$ cat config.mk
export PLATFORM = asap7
export DESIGN_NAME = frame_stream_tx_flat
export DESIGN_NICKNAME = d
export VERILOG_FILES = /design/src/rtl/frame_stream_tx_if.sv /design/src/rtl/frame_stream_tx.sv /design/src/flat_wrapper.sv
export SDC_FILE = /design/constraint.sdc
export NUM_CORES = 1
export LEC_CHECK = 0
export CAP_MARGIN = 10
export CORE_MARGIN = 1
export CORE_UTILIZATION = 63
export CORNER = TC
export DETAILED_ROUTE_END_ITERATION = 10
export DONT_BUFFER_PORTS = 1
export PLACE_DENSITY = 0.83
export SYNTH_ARGS = -nofsm -noshare
export SYNTH_HDL_FRONTEND = slang
export SYNTH_SLANG_ARGS = --single-unit
$ cat constraint.sdc
# times in ps, capacitances in fF
create_clock -name clk -period 308 [get_ports clk]
set_input_delay 61.6 -clock clk [delete_from_list [all_inputs] [get_ports clk]]
set_output_delay 61.6 -clock clk [all_outputs]
set_load 1 [all_outputs]
$ cat src/rtl/frame_stream_tx_if.sv
// Pixel-stream transmitter bus: start/loop control, RAM read port, raster output and status.
// master is the transmitter's view; slave is the view of the controller, RAM and pipeline.
interface frame_stream_tx_if #(
  parameter int ADDR_WIDTH = 20,
  parameter int PIXEL_SIZE = 24
);
  logic                  start;
  logic                  loop;
  logic                  rd_en;
  logic [ADDR_WIDTH-1:0] rd_addr;
  logic [PIXEL_SIZE-1:0] rd_data;
  logic                  en;
  logic [PIXEL_SIZE-1:0] data;
  logic                  hsync;
  logic                  vsync;
  logic                  busy;
  logic                  done;
  logic [15:0]           frame_count;

  modport master (
    input  start, loop, rd_data,
    output rd_en, rd_addr, en, data, hsync, vsync, busy, done, frame_count
  );

  modport slave (
    output start, loop, rd_data,
    input  rd_en, rd_addr, en, data, hsync, vsync, busy, done, frame_count
  );
endinterface

$ cat src/rtl/frame_stream_tx.sv
// Frame-buffer raster transmitter: S0 walks the frame and reads RAM, S1 delays flags to meet rd_data.
// Start-to-first-pixel latency 2 cycles; start is ignored while busy and never queued.
module frame_stream_tx #(
  parameter int FRAME_WIDTH  = 550,
  parameter int FRAME_HEIGHT = 1,
  parameter int H_BLANK      = 1,
  parameter int V_BLANK      = 1,
  parameter int ADDR_WIDTH   = 20,
  parameter int PIXEL_SIZE   = 24
) (
  input  logic                   clk,
  input  logic                   reset_n,
  frame_stream_tx_if.master      bus
);

  localparam int XW   = $clog2(FRAME_WIDTH + 1);
  localparam int YW   = (FRAME_HEIGHT > 1) ? $clog2(FRAME_HEIGHT) : 1;
  localparam int BMAX = (H_BLANK > V_BLANK) ? H_BLANK : V_BLANK;
  localparam int BW   = $clog2(BMAX + 1);

  localparam logic [XW-1:0]         X_LAST  = XW'(FRAME_WIDTH - 1);
  localparam logic [YW-1:0]         Y_LAST  = YW'(FRAME_HEIGHT - 1);
  localparam logic [BW-1:0]         HB_LAST = BW'(H_BLANK - 1);
  localparam logic [BW-1:0]         VB_LAST = BW'(V_BLANK - 1);
  localparam logic [ADDR_WIDTH-1:0] A_LAST  = ADDR_WIDTH'(FRAME_WIDTH * FRAME_HEIGHT - 1);

  typedef enum logic [1:0] {
    IDLE   = 2'd0,
    ACTIVE = 2'd1,
    HBLANK = 2'd2,
    VBLANK = 2'd3
  } state_t;

  // S0 state
  state_t                state_q, state_d;
  logic [XW-1:0]         x_q, x_d;
  logic [YW-1:0]         y_q, y_d;
  logic [BW-1:0]         b_q, b_d;
  logic [ADDR_WIDTH-1:0] addr_q, addr_d;
  logic [15:0]           fc_q, fc_d;

  // S1 state
  logic en_q, en_d;
  logic hsync_q, hsync_d;
  logic vsync_q, vsync_d;
  logic done_q, done_d;
  logic busy1_q, busy1_d;

  logic s0_en;
  logic s0_hsync;
  logic s0_vsync;
  logic s0_done;
  logic s0_busy;

  always_ff @(posedge clk) begin
    if (!reset_n) begin
      state_q <= IDLE;
      x_q     <= '0;
      y_q     <= '0;
      b_q     <= '0;
      addr_q  <= '0;
      fc_q    <= '0;
      en_q    <= 1'b0;
      hsync_q <= 1'b0;
      vsync_q <= 1'b0;
      done_q  <= 1'b0;
      busy1_q <= 1'b0;
    end else begin
      state_q <= state_d;
      x_q     <= x_d;
      y_q     <= y_d;
      b_q     <= b_d;
      addr_q  <= addr_d;
      fc_q    <= fc_d;
      en_q    <= en_d;
      hsync_q <= hsync_d;
      vsync_q <= vsync_d;
      done_q  <= done_d;
      busy1_q <= busy1_d;
    end
  end

  always_comb begin
    state_d  = state_q;
    x_d      = x_q;
    y_d      = y_q;
    b_d      = b_q;
    addr_d   = addr_q;
    s0_en    = 1'b0;
    s0_hsync = 1'b0;
    s0_vsync = 1'b0;
    s0_done  = 1'b0;

    case (state_q)
      IDLE: begin
        // S1 may still be emitting the done cycle; a start then must not be accepted.
        if (bus.start && !busy1_q) begin
          state_d = ACTIVE;
          x_d     = '0;
          y_d     = '0;
          b_d     = '0;
          addr_d  = '0;
        end
      end
      ACTIVE: begin
        s0_en  = 1'b1;
        addr_d = (addr_q == A_LAST) ? '0 : addr_q + 1'b1;
        if (x_q == X_LAST) begin
          x_d     = '0;
          b_d     = '0;
          state_d = (y_q == Y_LAST) ? VBLANK : HBLANK;
        end else begin
          x_d = x_q + 1'b1;
        end
      end
      HBLANK: begin
        s0_hsync = (b_q == '0);
        if (b_q == HB_LAST) begin
          b_d     = '0;
          y_d     = y_q + 1'b1;
          state_d = ACTIVE;
        end else begin
          b_d = b_q + 1'b1;
        end
      end
      VBLANK: begin
        s0_vsync = (b_q == '0);
        if (b_q == VB_LAST) begin
          b_d = '0;
          x_d = '0;
          y_d = '0;
          // loop is only looked at here, so dropping it mid-frame finishes the frame.
          if (bus.loop) begin
            addr_d  = '0;
            state_d = ACTIVE;
          end else begin
            s0_done = 1'b1;
            state_d = IDLE;
          end
        end else begin
          b_d = b_q + 1'b1;
        end
      end
      default: state_d = IDLE;
    endcase
  end

  always_comb begin
    s0_busy = (state_q != IDLE);
    en_d    = s0_en;
    hsync_d = s0_hsync;
    vsync_d = s0_vsync;
    done_d  = s0_done;
    busy1_d = s0_busy;
    // Counter lands on the same cycle the delayed vsync reaches the output.
    fc_d    = fc_q + {15'd0, s0_vsync};
  end

  assign bus.rd_en       = s0_en;
  assign bus.rd_addr     = addr_q;
  assign bus.en          = en_q;
  assign bus.data        = en_q ? bus.rd_data : '0;
  assign bus.hsync       = hsync_q;
  assign bus.vsync       = vsync_q;
  assign bus.done        = done_q;
  assign bus.busy        = s0_busy | busy1_q;
  assign bus.frame_count = fc_q;

endmodule

$ cat src/flat_wrapper.sv
// flat-port wrapper written by rule: the top's interface ports become plain ports
module frame_stream_tx_flat 
#(
  parameter int FRAME_WIDTH  = 550,
  parameter int FRAME_HEIGHT = 1,
  parameter int H_BLANK      = 1,
  parameter int V_BLANK      = 1,
  parameter int ADDR_WIDTH   = 20,
  parameter int PIXEL_SIZE   = 24
)
  (clk, reset_n, bus_start, bus_loop, bus_rd_data, bus_rd_en, bus_rd_addr, bus_en, bus_data, bus_hsync, bus_vsync, bus_busy, bus_done, bus_frame_count);
  frame_stream_tx_if #(.ADDR_WIDTH(ADDR_WIDTH), .PIXEL_SIZE(PIXEL_SIZE)) bus_i ();
  input  logic clk;
  input  logic reset_n;
  input wire logic [$bits(bus_i.start)-1:0] bus_start;
  input wire logic [$bits(bus_i.loop)-1:0] bus_loop;
  input wire logic [$bits(bus_i.rd_data)-1:0] bus_rd_data;
  output wire logic [$bits(bus_i.rd_en)-1:0] bus_rd_en;
  output wire logic [$bits(bus_i.rd_addr)-1:0] bus_rd_addr;
  output wire logic [$bits(bus_i.en)-1:0] bus_en;
  output wire logic [$bits(bus_i.data)-1:0] bus_data;
  output wire logic [$bits(bus_i.hsync)-1:0] bus_hsync;
  output wire logic [$bits(bus_i.vsync)-1:0] bus_vsync;
  output wire logic [$bits(bus_i.busy)-1:0] bus_busy;
  output wire logic [$bits(bus_i.done)-1:0] bus_done;
  output wire logic [$bits(bus_i.frame_count)-1:0] bus_frame_count;
  assign bus_i.start = bus_start;
  assign bus_i.loop = bus_loop;
  assign bus_i.rd_data = bus_rd_data;
  assign bus_rd_en = bus_i.rd_en;
  assign bus_rd_addr = bus_i.rd_addr;
  assign bus_en = bus_i.en;
  assign bus_data = bus_i.data;
  assign bus_hsync = bus_i.hsync;
  assign bus_vsync = bus_i.vsync;
  assign bus_busy = bus_i.busy;
  assign bus_done = bus_i.done;
  assign bus_frame_count = bus_i.frame_count;
  frame_stream_tx #(.FRAME_WIDTH(FRAME_WIDTH), .FRAME_HEIGHT(FRAME_HEIGHT), .H_BLANK(H_BLANK), .V_BLANK(V_BLANK), .ADDR_WIDTH(ADDR_WIDTH), .PIXEL_SIZE(PIXEL_SIZE)) u_core (.clk(clk), .reset_n(reset_n), .bus(bus_i));
endmodule
======== Word level (Yosys, flattened, before mapping) ========
Index checks and enable logic that the tools add are counted.
word-level totals
  register bits after elaboration ......... 55
  latch bits .............................. 0
  memory bits (writable) .................. 0
  bits in read-only memories .............. 0
  input bits .............................. 28
  word-level logic and storage cells ...... 71
  memories ................................ 0
cells by class
  $add $sub $neg .......................... 5
  $mul .................................... 0
  div/mod/pow operators ................... 0
  $lt $le $gt $ge ......................... 0
  eq/ne operators ......................... 10
  shifts and indexed selects .............. 0
  mux-type cells .......................... 27
  bitwise logic cells ..................... 4
  reduce and logical (&&, ||, !) cells .... 14
operators by type and width
  operator                 number
  $mux W20                 4
  $pmux W20 S3             1
  $mux W10                 3
  $pmux W10 S3             1
  $mux W24                 1
  $add A20 B1 Y20 const B  1
  $eq A20 B10 Y1 const B   1
  $add A16 B1 Y16          1
  $reduce_and A4 Y1        3
  $add A10 B1 Y10 const B  1
  $eq A10 B10 Y1 const B   1
  $mux W1                  10
  $mux W2                  4
  $pmux W2 S4              1
  $ne A2 B2 Y1 const B     3
  $pmux W1 S3              2
  $reduce_bool A3 Y1       2
  $eq A2 B2 Y1 const B     2
  $ne A2 B1 Y1 const B     2
  $reduce_and A2 Y1        2
  $not A1 Y1               3
  $reduce_and A3 Y1        1
  $reduce_or A3 Y1         1
  $add A1 B1 Y1 const B    2
  7 further kinds          7

======== Logic depth before layout (Yosys ltp) ========
Gate-level depths: netlist of the first run.
  word-level depth ........................ 4
  mapped depth ............................ 7

======== Worst setup path before layout of the first run ========
No wires, ideal clock.
  kind .................................... register to register
  start point ............................. register u_core.fc_q[1] (netlist: u_core.bus.frame_count[1])
  end point ............................... register u_core.fc_q[12] (netlist: u_core.bus.frame_count[12])
  arrival ................................. 271.1 ps
  slack ................................... 16.8 ps
  cell stages (with the launch flop) ...... 7
  buffers on the path ..................... 1
  cell sequence ........................... DFFHQNx1 OR5x1 OR4x1 BUFx6f OR4x1 NAND2x1 OA211x2
on the way
  cells in the longest elaborated chain, start to end .. 1
RTL lines
  item                      RTL line                text
  start: declaration        frame_stream_tx.sv:40   logic [15:0] fc_q, fc_d;
  start signal: assignment  frame_stream_tx.sv:62   fc_q <= '0;
  start signal: assignment  frame_stream_tx.sv:74   fc_q <= fc_d;
  $add A16 B1 Y16           frame_stream_tx.sv:156  fc_d = fc_q + {15'd0, s0_vsync};
Every way passes these cells.
A chain may end at the register's enable or synchronous reset.

======== Worst setup path in the final report of the first run ========
  start point ............................. register u_core.state_q[0]
  end point ............................... output bus_rd_en
on the way
  cells in the longest elaborated chain, start to end .. 2
RTL lines
  item                      RTL line               text
  start: declaration        frame_stream_tx.sv:35  state_t state_q, state_d;
  start signal: assignment  frame_stream_tx.sv:69  state_q <= state_d;
  $eq A2 B1 Y1              frame_stream_tx.sv:94  case (state_q)
  $mux W1                   frame_stream_tx.sv:94
  end: declaration          flat_wrapper.sv:18     output wire logic [$bits(bus_i.rd_en)-1:0] bus_rd_en;
Every way passes these cells.

==> results of run 1 <==
timing repair:
item / CTS / global route
resized for setup: 2 / 1
endpoints found under the hold margin: 28 / 0
endpoints found under the setup margin: 1 / 1
hold buffers: 3 / 0
final cells by class:
type                       instances  area, µm²  area share [%]
clock buffer                       6     0.5686           1.280
tap                               58      1.691           3.808
sequential                        54      15.75           35.46
multi-input combinational        224      22.26           50.13
timing repair buffer              16      1.356           3.053
inverter                          53      2.347           5.286
clock inverter                     2     0.4374          0.9849
state kept, by name (all words and copies together) (netlist names):
register and count:
u_core.x_q 10, u_core.bus.hsync 1, u_core.bus.done 1, u_core.bus.frame_count 16, u_core.bus.vsync 1, u_core.bus.en 1
u_core.y_q 1, u_core.state_q 2, u_core.busy1_q 1, u_core.bus.rd_addr 20
power groups by stage:
stage               Sequential [mW]  Clock [mW]  Combinational (mW)
floorplan                     0.220           0              0.0328
CTS                           0.211       0.107              0.0380
detailed placement            0.220           0              0.0352
global placement              0.220           0              0.0348
finish                        0.211       0.107              0.0378
global route                  0.211       0.113              0.0398
synth_stat cells:
master / n
AND2x2: 43
DFFHQNx1: 54
OR3x1: 31
AO32x1: 1
OA211x2: 4
AO31x2: 1
BUFx2: 10
XOR2x2: 2
OR5x1: 4
OR2x2: 9
INVx1: 53
OR4x1: 14
NAND3x1: 2
AO21x1: 11
AND2x4: 1
NOR2x1: 10
XNOR2x2: 11
AND3x1: 34
BUFx3: 1
AND5x1: 1
OA31x2: 1
AOI21x1: 2
NAND2x1: 14
OA21x2: 12
BUFx6f: 1
OAI21x1: 10
XNOR2x1: 1
AND4x1: 5
through the flow:
stage	cells	instance area (µm²)	utilization [%]	hold WS, ps	worst slack [ps]
2_1_floorplan	343	41.23	-	66.16	16.82
3_3_place_gp	402	43.10	68.41	66.15	31.81
3_5_place_dp	402	43.10	68.41	65.68	25.36
4_1_cts	413	44.40	70.47	7.816	0.4496
5_1_grt	413	44.41	70.49	3.419	1.759
6_report	413	44.41	70.49	7.884	14.90
logic make-up (layout without fill, tap and decap cells):
kind of cell	Yosys count	count (layout)	share of synthesized area (%)
xor+xnor	14	14	5.481
simple gates	168	168	37.16
buf+inv	65	77	7.956
compound gates	42	42	11.21
flops	54	54	38.19
worst paths after layout:
check / end / slack [ps] / from
worst max-delay path: bus_rd_en / 15 / u_core.state_q[0]
worst min-delay path: u_core.x_q[7] / 8 / reset_n
worst max register to register: u_core.bus.rd_addr[1] / 19 / u_core.state_q[1]
worst min register to register: u_core.bus.frame_count[5] / 66 / u_core.bus.frame_count[5]
per-layer routing:
layer	vias to the layer above	share of wire [%]	global-route usage, %
M4	36	15	4.461
M3	209	45	18.67
M6	0	0	0
M7	-	0	0
M1	1154	-	-
M2	1509	35	19.37
M5	0	3.8	2.198
worst max-delay path: cells and delay by family, from the launching register on:
| family | cells | cell delay [ps] |
|---|---|---|
| buffers and inverters | 3 | 77 |
| DFF | 1 | 64 |
| and+or+nand+nor | 1 | 26 |
==> summary.txt, run 1 <==
Synthesis
  – Post-Syn Area: 41.23 µm²
  – Proportion of netlist area held by the largest area contributor: 38.19%
  – Mean area per synthesized cell: 0.1202 µm²
  – Synth warn: 1
  – Mapped Cells: 343
  – Area contributors post-synth: DFFHQNx1, AND2x2, AND3x1
  – Cell taking the most area after synthesis: DFFHQNx1
  – Part of the Yosys area used for sequential elements: 38.19%
  – Netlist cell types: 28
  – Syn Nets: 371
  – Yosys reg bits: 54

Clock network
  – Root buf cell: BUFx2
  – Clock transition at path regs: 53 ps
  – TritonCTS Buffers: 5
  – CTS tree: done
  – TritonCTS Sinks: 54
  – Htree depth: 2
  – Postcts setup bufs: 0
  – Clk buf depth: 2
  – Skew-Pair Late Insertion Delay: 62 ps

Timing
  – Slew HR: 59.22%
  – Peak Freq: 3.412 GHz
  – TNS Setup: 0 ps
  – Max Clock Skew: 7.855 ps
  – Final setup violation count: 0
  – Crit path time final: 293.1 ps
  – RSZ-0062 raised after global routing: no
  – Final Hold Viols: 0
  – Crit share post-route: 95.16%
  – Tightest Pin Transition: 130.5 ps
  – Max-slew violation count: 0

Layout
  – Share of cells above drive strength 1: 31.27%
  – Final nets: 382
  – Antenna fix cells: 0
  – Most frequent cells in the layout: DFFHQNx1, INVx1, AND2x2
  – Fillers: 308
  – Commonest non-fill, non-tap cell in the layout: DFFHQNx1
  – Area delta synth->final: 7.709%

Floorplanning
  – Die ar.: 101.8 µm²
  – # IOs: 94
  – Initial core utilization: 65.45%
  – Die height: 10.09 µm
  – Total core area: 63.00 µm²
  – Die Wd: 10.09 µm
  – FP Rows: 29

Detailed routing
  – Post-DR vias/cell: 7.041
  – Routed M2 length: 268 µm
  – M4 WL post-DR: 115 µm
  – Residual DRC count: 0
  – ANT nets after route: 0
  – Routed wire length: 757 µm
  – Initial DRC count: 84
  – First-pass DRT Iterations: 3
  – M3 wire length: 343 µm
  – Routed WL per cell: 1.833 µm
  – Via Count: 2,908

Min path
  – Worst hold path depth: 2
  – Min-Delay Path Class: in2reg

Pwr
  – Switching power: 0.09449 mW
  – Internal Power: 0.2608 mW
  – Switching share of power: 26.59%
  – Tot Pwr: 0.3553 mW
  – VDD IR max: 2467 µV
  – PD cells: 8001 nW/µm²
  – Reg power frac: 59.3%
  – Clk pwr share: 30.1%
  – Leak Pwr: 41.95 nW
  – Combinational Power Share: 10.7%

Global route
  – First-pass GRT wire length: 1.208 mm
  – Overall Global Routing Usage: 9.170%
  – Global route overflow: 0
  – Largest net degree at the start of global routing: 29
  – Via count of the first global-routing pass: 2,682

Place
  – Hpwl dp: 594.7 µm
  – Port Buf Inserts: 0
  – RePlAce Congestion: 0.5518

Worst setup path
  – Req. time, crit path: 246 ps
  – CP Capture Type: output port
  – Slowest CP cell: DFFHQNx1
  – Worst endpoint data arrival time: 232 ps
  – CP cell instances: BUFx3, INVx2, NAND2x2, INVx2
  – CP Max Fanout: 13
  – Startpoint Class: flip-flop
  – Critical path's largest stage delay: 64 ps
  – Most frequent CP cell: INVx2
  – Reg2reg path depth: 7
  – Critical path type: reg2out

Job
  – Max-cap violations: 0

Outcome
  – Outcome: finished, final reports clean
No activity file was read; power rests on OpenSTA's default activity.
==> run 2: changes to the inputs <==
--- a/config.mk
+++ b/config.mk
@@ -5,6 +5,7 @@
 export SDC_FILE = /design/constraint.sdc
 export NUM_CORES = 1
 export LEC_CHECK = 0
+export ABC_AREA = 1
 export CAP_MARGIN = 10
 export CORE_MARGIN = 1
 export CORE_UTILIZATION = 63
==> constraint.sdc (replaced) <==
# times in ps, capacitances in fF
create_clock -name clk -period 370 [get_ports clk]
set_input_delay 74 -clock clk [delete_from_list [all_inputs] [get_ports clk]]
set_output_delay 74 -clock clk [all_outputs]
set_load 1 [all_outputs]
==> run 2 against run 1 <==
Effect of this change:
- global-route usage down 0.32 points
- largest power group unchanged
- sequential share of layout area fell by 4.0 points
- total power down 21%
- synthesized area up 18%
- final area up 13%
- sequential cell count unchanged
- register-to-register slack improved by 48 ps
==> summary.txt, run 2 <==
Pwr
  – VDD IR max: 2618 µV (+6.1%)
  – PD cells: 5615 nW/µm² (-30%)
  – Leak Pwr: 41.96 nW (about the same)

Place
  – Port Buf Inserts: 0 (unchanged)
  – RePlAce Congestion: 0.5728 (+3.8%)
  – Hpwl dp: 680.3 µm (+14%)
  – DP Area: 49.40 µm² (+15%)

Synthesis
  – Most common cell in the netlist: INVx1
  – Asr flop ratio synth: 0% (unchanged)
  – Part of the Yosys area used for sequential elements: 32.47% (-5.7 points)
  – Synth Flop Type: DFFHQNx1
  – Cell taking the most area after synthesis: DFFHQNx1
  – Area contributors post-synth: DFFHQNx1, NOR2x1, NAND2x1
  – Syn Nets: 456 (+23%)
  – Commonest cells post-synth: INVx1, DFFHQNx1, NOR2x1, NAND2x1, AND2x2
  – Proportion of netlist area held by the largest area contributor: 32.47% (-5.7 points)
  – Synth warn: 1 (unchanged)
  – Post-Syn Area: 48.49 µm² (+18%)
  – Netlist cell types: 29 (+3.6%)
  – Mapped Cells: 428 (+25%)
  – Mean area per synthesized cell: 0.1133 µm² (-5.7%)
  – Yosys reg bits: 54 (unchanged)

Timing
  – Final Hold Viols: 0 (unchanged)
  – Final setup violation count: 0 (unchanged)
  – Crit path time final: 306.2 ps
  – Worst hold slack: 4.622 ps (-3.262 ps)
  – TNS Setup: 0 ps (unchanged)
  – Max Clock Skew: 7.767 ps (-0.08798 ps)
  – Slew HR: 53.61% (-5.6 points)
  – Crit share post-route: 82.75%
  – Tightest Pin Transition: 148.4 ps (+17.95 ps)
  – Max-slew violation count: 0 (unchanged)
  – Peak Freq: 3.266 GHz
  – RSZ-0062 raised after global routing: no

Floorplanning
  – Total core area: 75.12 µm² (+19%)
  – Die height: 10.77 µm (+6.8%)
  – Die Wd: 10.77 µm (+6.8%)
  – FP Rows: 32 (+10%)
  – Initial core utilization: 64.56% (-0.89 points)
  – Die ar.: 116.1 µm² (+14%)
  – # IOs: 94 (unchanged)

Job
  – Max-cap violations: 0 (unchanged)

Worst setup path
  – R2R Setup Slk: 68 ps (+48 ps)
  – Critical path depth: 2 (-2)
  – CP top delay family: buffers and inverters
  – CP Max Fanout: 25 (+12)
  – RR Startpoint: u_core.state_q[0]
  – CP cell instances: INVx1, AND2x2
  – Worst endpoint data arrival time: 232 ps (about the same)
  – Reg-to-Reg End: u_core.bus.rd_addr[11]
  – Worst Setup SP: u_core.bus.en
  – Crit path buffers/inverters: 1 (-2)
  – Slowest CP cell: INVx1
  – Critical path type: reg2out
  – Critical Path End: bus_data[21]
  – Critical path's largest stage delay: 68 ps (+4 ps)
  – Reg2reg path depth: 5 (-2)
  – Req. time, crit path: 296 ps (+50 ps)
  – CP Capture Type: output port
  – Startpoint Class: flip-flop

Layout
  – Antenna fix cells: 0 (unchanged)
  – Final nets: 453 (+19%)
  – Most frequent cells in the layout: INVx1, DFFHQNx1, NOR2x1
  – Share of cells above drive strength 1: 19.01% (-12 points)
  – Commonest non-fill, non-tap cell in the layout: INVx1
  – Area delta synth->final: 3.277%
  – Max reg flops: 20 (unchanged)
  – Fin area: 50.08 µm² (+13%)

Min path
  – Min-Delay Path Class: in2reg

Detailed routing
  – ANT nets after route: 0 (unchanged)
  – Post-DR vias/cell: 6.594 (-6.4%)
  – Via Count: 3,231 (+11%)
  – Routed wire length: 825 µm (+9.0%)
  – First-pass DRT Iterations: 3 (unchanged)
  – Residual DRC count: 0 (unchanged)
  – Routed WL per cell: 1.684 µm (-8.1%)
  – Initial DRC count: 71 (-15%)

Global route
  – Overall Global Routing Usage: 8.845% (-0.32 points)
  – Via count of the first global-routing pass: 3,050 (+14%)
  – Global route overflow: 0 (unchanged)
  – First-pass GRT wire length: 1.337 mm (+11%)
  – Largest net degree at the start of global routing: 26 (-10%)

Clock network
  – TritonCTS Sinks: 54 (unchanged)
  – Clock transition at path regs: 50 ps (-4 ps)
  – CTS tree: done
  – Skew-Pair Late Insertion Delay: 61 ps (about the same)
  – TritonCTS Buffers: 5 (unchanged)
  – Postcts setup bufs: 0 (unchanged)
  – Root buf cell: BUFx2
  – Clk buf depth: 2 (unchanged)
  – Htree depth: 2 (unchanged)

Outcome
  – Outcome: finished, final reports clean
==> run 2: cell count changes in the layout (fill, tap and decap cells not counted), moves of 9 or more <==
cell | previous run | this run
OR2x2 | 9 | 0
OR4x1 | 14 | 4
AND3x1 | 34 | 22
AO21x1 | 11 | 21
NAND2x1 | 13 | 48
OR3x1 | 31 | 8
AOI21x1 | 2 | 23
NOR2x1 | 10 | 53
INVx1 | 51 | 76
XNOR2x2 | 11 | 0
BUFx3 | 13 | 4
==> run 2: cells by family after synthesis <==
group,Yosys count,share of synthesized area [%]
AND/OR/NAND/NOR,201,39.63
buffers and inverters,96,10.31
AO/OA/AOI/OAI,73,16.27
flip-flops,54,32.47
XOR/XNOR,4,1.323
==> run 2: repair_timing <==
item                                   CTS  global route
hold buffers                             0             1
resized for setup                        0             0
endpoints found under the hold margin    0             3
==> run 2: layout make-up <==
cell class | count | area [µm²]
clock buffer | 5 | 0.3645
tap | 64 | 1.866
timing repair buffer | 5 | 0.4228
inverter | 81 | 3.689
sequential | 54 | 15.75
fill | 409 | 25.03
clock inverter | 3 | 0.2479
multi-input combinational | 278 | 27.75
==> run 2: how the worst min path moves through the flow <==
stage | startpoint | to | depth (start not counted)
floorplan | u_core.bus.frame_count[12] | u_core.bus.frame_count[12] | 1
global placement | u_core.bus.frame_count[12] | u_core.bus.frame_count[12] | 1
detailed placement | u_core.bus.frame_count[12] | u_core.bus.frame_count[12] | 1
CTS | reset_n | u_core.bus.frame_count[15] | 2
global route | reset_n | u_core.bus.frame_count[3] | 1
finish | reset_n | u_core.bus.frame_count[3] | 1
==> run 2: power by group <==
group	internal, mW	total (mW)	switching (mW)
Combinational	0.0106	0.0299	0.0193
Clock	0.0182	0.0760	0.0578
Sequential	0.173	0.175	0.00206
==> run 2: metal layers <==
layer / wire [µm] / global-route usage (%)
M2: 289 / 18.92
M3: 382 / 17.36
M4: 114 / 4.017
M5: 39 / 2.982
M6: 0 / 0
M7: 0 / 0
==> run 2: metrics by stage <==
step,utilization [%],setup slack [ps],instances,power [mW]
after CTS,66.58,60.10,489,0.2826
final,66.67,63.83,490,0.2812
after floorplan,-,102.8,428,0.2128
after global placement,65.76,80.33,481,0.2127
after global routing,66.67,49.45,490,0.2892
after detailed placement,65.76,75.51,481,0.2132
